--- config.mk ---
export PLATFORM = asap7
export DESIGN_NAME = conv_row_pow2_serial
export DESIGN_NICKNAME = d
export VERILOG_FILES = /design/src/rtl/conv_pkg.sv /design/src/rtl/conv_tap_serial.sv /design/src/rtl/conv_row_pow2_serial.sv
export SDC_FILE = /design/constraint.sdc
export NUM_CORES = 1
export LEC_CHECK = 0
export ABC_AREA = 1
export BUFFER_PORTS_ARGS = -buffer_cell BUFx2_ASAP7_75t_R
export CAP_MARGIN = 20
export CORE_MARGIN = 1.2
export CORE_UTILIZATION = 30
export CORNER = TC
export DETAILED_ROUTE_END_ITERATION = 8
export MAX_ROUTING_LAYER = M5
export SETUP_SLACK_MARGIN = 20.0
export SYNTH_ARGS = -nofsm -noshare
export SYNTH_HDL_FRONTEND = slang
export SYNTH_SLANG_ARGS = --single-unit
--- constraint.sdc ---
# times in ps, capacitances in fF
create_clock -name clk -period 2710 [get_ports clk]
set_input_delay 271 -clock clk [delete_from_list [all_inputs] [get_ports clk]]
set_output_delay 271 -clock clk [all_outputs]
set_load 5 [all_outputs]
--- src/rtl/conv_pkg.sv ---
// Shared definitions for the power-of-two convolution row: weight-code layout, FSM encodings, beat math.
// Pure declarations; no latency or flow control of its own.
package conv_pkg;

    // Weight code is {en, sign, shift}; sign/en offsets count up from bit SHW.
    localparam int W_SHIFT = 0;
    localparam int W_SIGN  = 0;
    localparam int W_EN    = 1;

    typedef enum logic [1:0] {
        ST_IDLE = 2'd0,
        ST_LOAD = 2'd1,
        ST_RUN  = 2'd2
    } state_t;

    function automatic int nb(input int acc_w, input int dw);
        return acc_w / dw;
    endfunction

    function automatic int beat_w(input int acc_w, input int dw);
        return (nb(acc_w, dw) > 1) ? $clog2(nb(acc_w, dw)) : 1;
    endfunction

endpackage

--- src/rtl/conv_tap_serial.sv ---
// One tap: adds its signed power-of-two contribution to the passing partial beat, carry kept per tap.
// Combinational through the chain; carry and weight code registered.
// No flow control; the row advances a beat whenever i_vld is high.
module conv_tap_serial
    import conv_pkg::*;
#(
    parameter int DW    = 8,
    parameter int ACC_W = 16,
    parameter int SHW   = 3,
    parameter int BW    = 1
) (
    input  logic           clk,
    input  logic           rst,
    input  logic           i_we,
    input  logic [SHW+1:0] i_wcode,
    input  logic [DW-1:0]  i_x,
    input  logic [BW-1:0]  i_beat,
    input  logic           i_vld,
    input  logic [DW-1:0]  i_part,
    output logic [DW-1:0]  o_part
);

    localparam int SIGN_B = SHW + W_SIGN;
    localparam int EN_B   = SHW + W_EN;

    logic [SHW+1:0]   r_wcode;
    logic             r_carry;
    logic [ACC_W-1:0] w_p;
    logic [DW-1:0]    w_slice;
    logic [DW-1:0]    w_op;
    logic             w_en;
    logic             w_sign;
    logic             w_cin;
    logic [DW:0]      w_sum;

    assign w_en    = r_wcode[EN_B];
    assign w_sign  = r_wcode[SIGN_B];
    assign w_p     = ACC_W'(i_x) << r_wcode[W_SHIFT +: SHW];
    assign w_slice = DW'(w_p >> (DW * i_beat));

    // Negation is ~p + 1: invert every beat, inject the +1 as beat-0 carry-in.
    assign w_op   = !w_en ? '0 : (w_sign ? ~w_slice : w_slice);
    assign w_cin  = (i_beat == '0) ? (w_en & w_sign) : r_carry;
    assign w_sum  = {1'b0, i_part} + {1'b0, w_op} + {{DW{1'b0}}, w_cin};
    assign o_part = w_sum[DW-1:0];

    always_ff @(posedge clk) begin
        if (rst) begin
            r_wcode <= '0;
            r_carry <= 1'b0;
        end else begin
            if (i_we)
                r_wcode <= i_wcode;
            if (i_vld)
                r_carry <= w_sum[DW];
        end
    end

endmodule

--- src/rtl/conv_row_pow2_serial.sv ---
// K-tap 1-D convolution row with power-of-two weights, result emitted as NB beats LSB first.
// Beat b of a sample accepted in cycle t appears in cycle t+1+b.
// in_ready only while idle or on the last beat; output has no back-pressure.
module conv_row_pow2_serial
    import conv_pkg::*;
#(
    parameter int   K     = 7,
    parameter int   DW    = 8,
    parameter int   ACC_W = 16,
    parameter int   SHW   = 3,
    localparam int  BW    = beat_w(ACC_W, DW)
) (
    input  logic           clk,
    input  logic           rst,
    input  logic           cfg_start,
    input  logic           cfg_valid,
    input  logic [SHW+1:0] cfg_w,
    input  logic           in_valid,
    output logic           in_ready,
    input  logic [DW-1:0]  in_x,
    output logic           out_valid,
    output logic [DW-1:0]  out_data,
    output logic [BW-1:0]  out_beat,
    output logic           out_last,
    output logic [1:0]     state_o
);

    localparam int          NB        = nb(ACC_W, DW);
    localparam int          WCW       = (K > 1) ? $clog2(K) : 1;
    localparam logic [BW-1:0] LAST_BEAT = BW'(NB - 1);

    state_t         r_state;
    logic [WCW-1:0] r_wcnt;
    logic [DW-1:0]  r_x [K];
    logic           r_vld;
    logic [BW-1:0]  r_beat;

    logic           w_last;
    logic           w_ready;
    logic           w_acc;
    logic [K-1:0]   w_we;
    logic [DW-1:0]  w_part [K+1];

    assign w_last  = r_vld && (r_beat == LAST_BEAT);
    assign w_ready = (r_state == ST_RUN) && (!r_vld || w_last);
    // A sample coinciding with cfg_start is dropped.
    assign w_acc   = in_valid && w_ready && !cfg_start;

    always_ff @(posedge clk) begin
        if (rst) begin
            r_state <= ST_IDLE;
            r_wcnt  <= '0;
            r_vld   <= 1'b0;
            r_beat  <= '0;
            for (int k = 0; k < K; k++)
                r_x[k] <= '0;
        end else if (cfg_start) begin
            r_state <= ST_LOAD;
            r_wcnt  <= '0;
            r_vld   <= 1'b0;
            r_beat  <= '0;
            for (int k = 0; k < K; k++)
                r_x[k] <= '0;
        end else begin
            if (r_state == ST_LOAD && cfg_valid) begin
                if (r_wcnt == WCW'(K - 1)) begin
                    r_state <= ST_RUN;
                    r_wcnt  <= '0;
                end else begin
                    r_wcnt <= r_wcnt + WCW'(1);
                end
            end
            if (w_acc) begin
                for (int k = K - 1; k > 0; k--)
                    r_x[k] <= r_x[k-1];
                r_x[0] <= in_x;
                r_vld  <= 1'b1;
                r_beat <= '0;
            end else if (r_vld) begin
                if (w_last) begin
                    r_vld  <= 1'b0;
                    r_beat <= '0;
                end else begin
                    r_beat <= r_beat + BW'(1);
                end
            end
        end
    end

    assign w_part[0] = '0;

    for (genvar k = 0; k < K; k++) begin : g_tap
        assign w_we[k] = (r_state == ST_LOAD) && cfg_valid && !cfg_start && (r_wcnt == WCW'(k));

        conv_tap_serial #(
            .DW    (DW),
            .ACC_W (ACC_W),
            .SHW   (SHW),
            .BW    (BW)
        ) u_tap (
            .clk     (clk),
            .rst     (rst),
            .i_we    (w_we[k]),
            .i_wcode (cfg_w),
            .i_x     (r_x[k]),
            .i_beat  (r_beat),
            .i_vld   (r_vld),
            .i_part  (w_part[k]),
            .o_part  (w_part[k+1])
        );
    end

    assign in_ready  = w_ready;
    assign out_valid = r_vld;
    assign out_data  = r_vld ? w_part[K] : '0;
    assign out_beat  = r_beat;
    assign out_last  = w_last;
    assign state_o   = r_state;

endmodule
==> summary.txt <==
STA
  – Setup violations, final: 0
  – Skew final: about 5.9 ps
  – Final Hold Fails: 0
  – Max Fclk: ~680 MHz
  – Unrepaired setup endpoints after global routing: no
  – Final setup TNS: 0 ps
  – Slew Limit Fails: 0
  – Worst slew margin: 31.81%
  – Worst slew pin tran: around 220 ps
  – Crit path time final: 1477 ps
  – Tcrit/Tclk final: between 50% and 60%

Placed design
  – Placed Cells: 1,242
  – Buffers added on ports: 31
  – Post-DP HPWL: ~2100 um
  – GPL Wtd Cong: 0.6180

Synth
  – Register area share after synthesis: approximately a quarter
  – Synth Cell Area: about 130 um^2
  – Synth area leader: DFFHQNx1
  – Average cell area after synthesis: approximately 0.12 um^2
  – Synth Register Bits: 105
  – Distinct cells, synth: 36
  – Share of the synthesized area in the top cell type: a little under a quarter
  – Syn Nets: around 1,200
  – Synth top area cells: DFFHQNx1 (24%), FAx1 (7.6%), AO22x1 (7.4%)
  – Post-synthesis cell count: between 1,000 and 1,500
  – Syn. warnings: 1

Worst setup path
  – Critical path arrival: about 1200 ps
  – Worst R2R End: g_tap[6].u_tap.r_carry$_SDFFE_PP0P_
  – Reg-to-reg startpoint: g_tap[0].u_tap.r_wcode[0]$_SDFFE_PP0P_
  – CP max stage cell: DFFHQNx1
  – Worst Setup End Kind: output port
  – Most used cell, CP: FAx1
  – Largest stage delay, worst path: around 150 ps
  – Crit start category: register
  – Worst R2R Path Depth: 30
  – Crit Path Class: reg2out
  – Req. time, crit path: around 2400 ps
  – Flop2flop setup slack: roughly 1600 ps
  – CP max FO: 15

Job
  – Max Cap Viol: 0

Clock tree
  – Clock latency on the worst-skew pair: between 70 and 80 ps
  – CTS tree: built
  – Post-CTS resize count: 0
  – H-tree levels: 3
  – Clock Tree Buf Depth: 2
  – CTS clock-pin slew for the worst setup and hold paths: around 33 ps
  – TritonCTS Sinks: 105
  – CTS Hold Bufs: 0
  – Clock root cell: BUFx4
  – CTS Buf Count: 9
  – Post-CTS setup buffer count: 0

Route
  – DR WL M3: approximately 1300 um
  – Via density: a little over 7
  – DRT Pass-1 Iters: 4
  – Routed wire per std cell: 2.140 um
  – WL M4: around 160 um
  – Routed WL: 2692 um
  – Vias post-DR: slightly above 9,000
  – M2 wire length: between 1000 and 1500 um
  – Antenna violation net count after detailed routing: 0
  – Drc violations: 0
  – Initial DRC count: roughly 280

Floorplanning
  – I/O pins: 32
  – Row Count: 76
  – Die ar.: 536.9 um^2
  – Die Height: 23.17 um
  – Initial Util: just over 30%
  – Die width: 23.17 um
  – CORE AREA: approximately 420 um^2

Cells and area
  – Ant diodes: 0
  – Commonest non-fill, non-tap cell in the layout: INVx1
  – Fin cells: around 1,300
  – Area delta synth->final: 3.188%
  – Most frequent cells in the layout: INVx1 (177), DFFHQNx1 (105), AO21x1 (93)
  – Final nets: about 1,200
  – Fraction of layout cells with a size suffix above 1: 25.86%
  – Filler cells: 2,008

Hold path
  – Hold Crit Depth: 1
  – Hold path startpoint: g_tap[6].u_tap.r_carry$_SDFFE_PP0P_
  – Worst hold path type: reg2reg
  – WHS Endpoint: g_tap[6].u_tap.r_carry$_SDFFE_PP0P_

Power
  – Power Density: 625.7 nW/um^2
  – Pleak: 0.1338 uW
  – VDD IR max: 0.0002923 V

Run status
  – Status: finished, final reports clean

GRT
  – Largest net degree at the start of global routing: 60
  – Vias in the first global route: a little over 8,000
  – Grt ovf: 0
  – Global-route wire length before repair: 4223 um
  – All-Layer GR Usage: under 10%
-- layer usage --
metal / part of all wire, % / up-vias / global-route usage (%)
M7: 0 / - / -
M6: 0 / 0 / -
M5: 1.6 / 0 / 1.162
M4: 5.8 / 33 / 1.144
M3: 50 / 324 / 12.24
M2: 43 / 5098 / 14.89
M1: - / 3628 / -
-- where the power goes --
part / internal [uW] / switching (uW) / total, uW
Sequential: 45.6 / 0.483 / 46.2
Clock: 16.5 / 17.1 / 33.5
Combinational: 1.18 / 2.59 / 3.87
-- Yosys cell counts --
library cell  number
AO21x1            93
AO22x1            73
AO32x1             3
AO221x1           30
AND4x1             1
OA21x2            74
INVx6              2
INVx11             1
NOR2x2             3
OR3x1             18
OA211x2           36
NOR3x1             4
BUFx3              5
BUFx12f            2
NAND2x1           63
NOR3x2             1
OAI21x1           29
AND3x2             2
AO21x2             2
AND2x2            88
FAx1              48
NAND3x2            1
XNOR2x2            1
BUFx2             59
AND3x1            34
OR2x2              1
XOR2x2             5
NAND3x1            2
BUFx6f             2
BUFx4              1
DFFHQNx1         105
INVx1            177
INVx2              5
NAND2x2           13
AOI21x1           65
NOR2x1            75
-- through the flow --
| step | cell area [um^2] | total power (uW) | setup WS [ps] | utilization (%) | hold slack, ps |
|---|---|---|---|---|---|
| after detailed placement | 130.9 | 52.14 | 1307 | 30.85 | 52.27 |
| final | 133.6 | 83.57 | 1233 | 31.47 | 52.06 |
| after global placement | 130.7 | 52.04 | 1318 | 30.81 | 52.18 |
| after global routing | 133.6 | 85.35 | 1148 | 31.47 | 53.61 |
| after floorplan | 129.4 | 51.35 | 1467 | - | 50.12 |
| after CTS | 133.6 | 84.05 | 1222 | 31.47 | 51.42 |
-- cells by family after synthesis --
family / count (synthesis) / synth area share [%]
AOI/OAI and AO/OA: 405 / 35.04
buffers and inverters: 254 / 10.90
DFF: 105 / 23.65
adders and majority gates: 48 / 7.569
xor gates and xnor gates: 6 / 0.7434
and+or+nand+nor: 306 / 22.09
-- worst max-delay path, delay by kind of cell (launching register included) --
kind / cells / cell delay [ps]
xor+xnor: 1 / 36
fa+ha+maj: 13 / 622
flops: 1 / 149
simple gates: 4 / 71
buf+inv: 9 / 184
compound gates: 3 / 66
-- worst max-delay path by stage --
stage                                           start           to  slack [ps]  depth (start not counted)
3_3_place_gp   g_tap[0].u_tap.r_wcode[0]$_SDFFE_PP0P_  out_data[7]        1318                         30
6_report       g_tap[0].u_tap.r_wcode[0]$_SDFFE_PP0P_  out_data[7]        1233                         30
2_1_floorplan                   out_beat$_SDFFE_PP0P_  out_data[7]        1467                         28
5_1_grt        g_tap[0].u_tap.r_wcode[0]$_SDFFE_PP0P_  out_data[7]        1148                         30
3_5_place_dp   g_tap[0].u_tap.r_wcode[0]$_SDFFE_PP0P_  out_data[7]        1307                         30
4_1_cts        g_tap[0].u_tap.r_wcode[0]$_SDFFE_PP0P_  out_data[7]        1222                         30
-- sequential cells by signal (all words and copies together) (netlist names) --
register	cells
r_x	56
g_tap.u_tap.r_wcode	35
g_tap.u_tap.r_carry	7
r_wcnt	3
state_o	2
out_beat	1
out_valid	1
-- area by class of cell --
cell class	count	area [um^2]	share of cell area, %
well taps	152	4.432	3.318
repair buffers	35	2.726	2.041
flip-flops and latches	105	30.62	22.92
inverters	185	8.456	6.331
clock inverters	2	0.4374	0.3275
clock buffers	14	2.187	1.637
multi-input cells	765	84.71	63.42
Note: power is estimated with default switching activity, not from simulation.
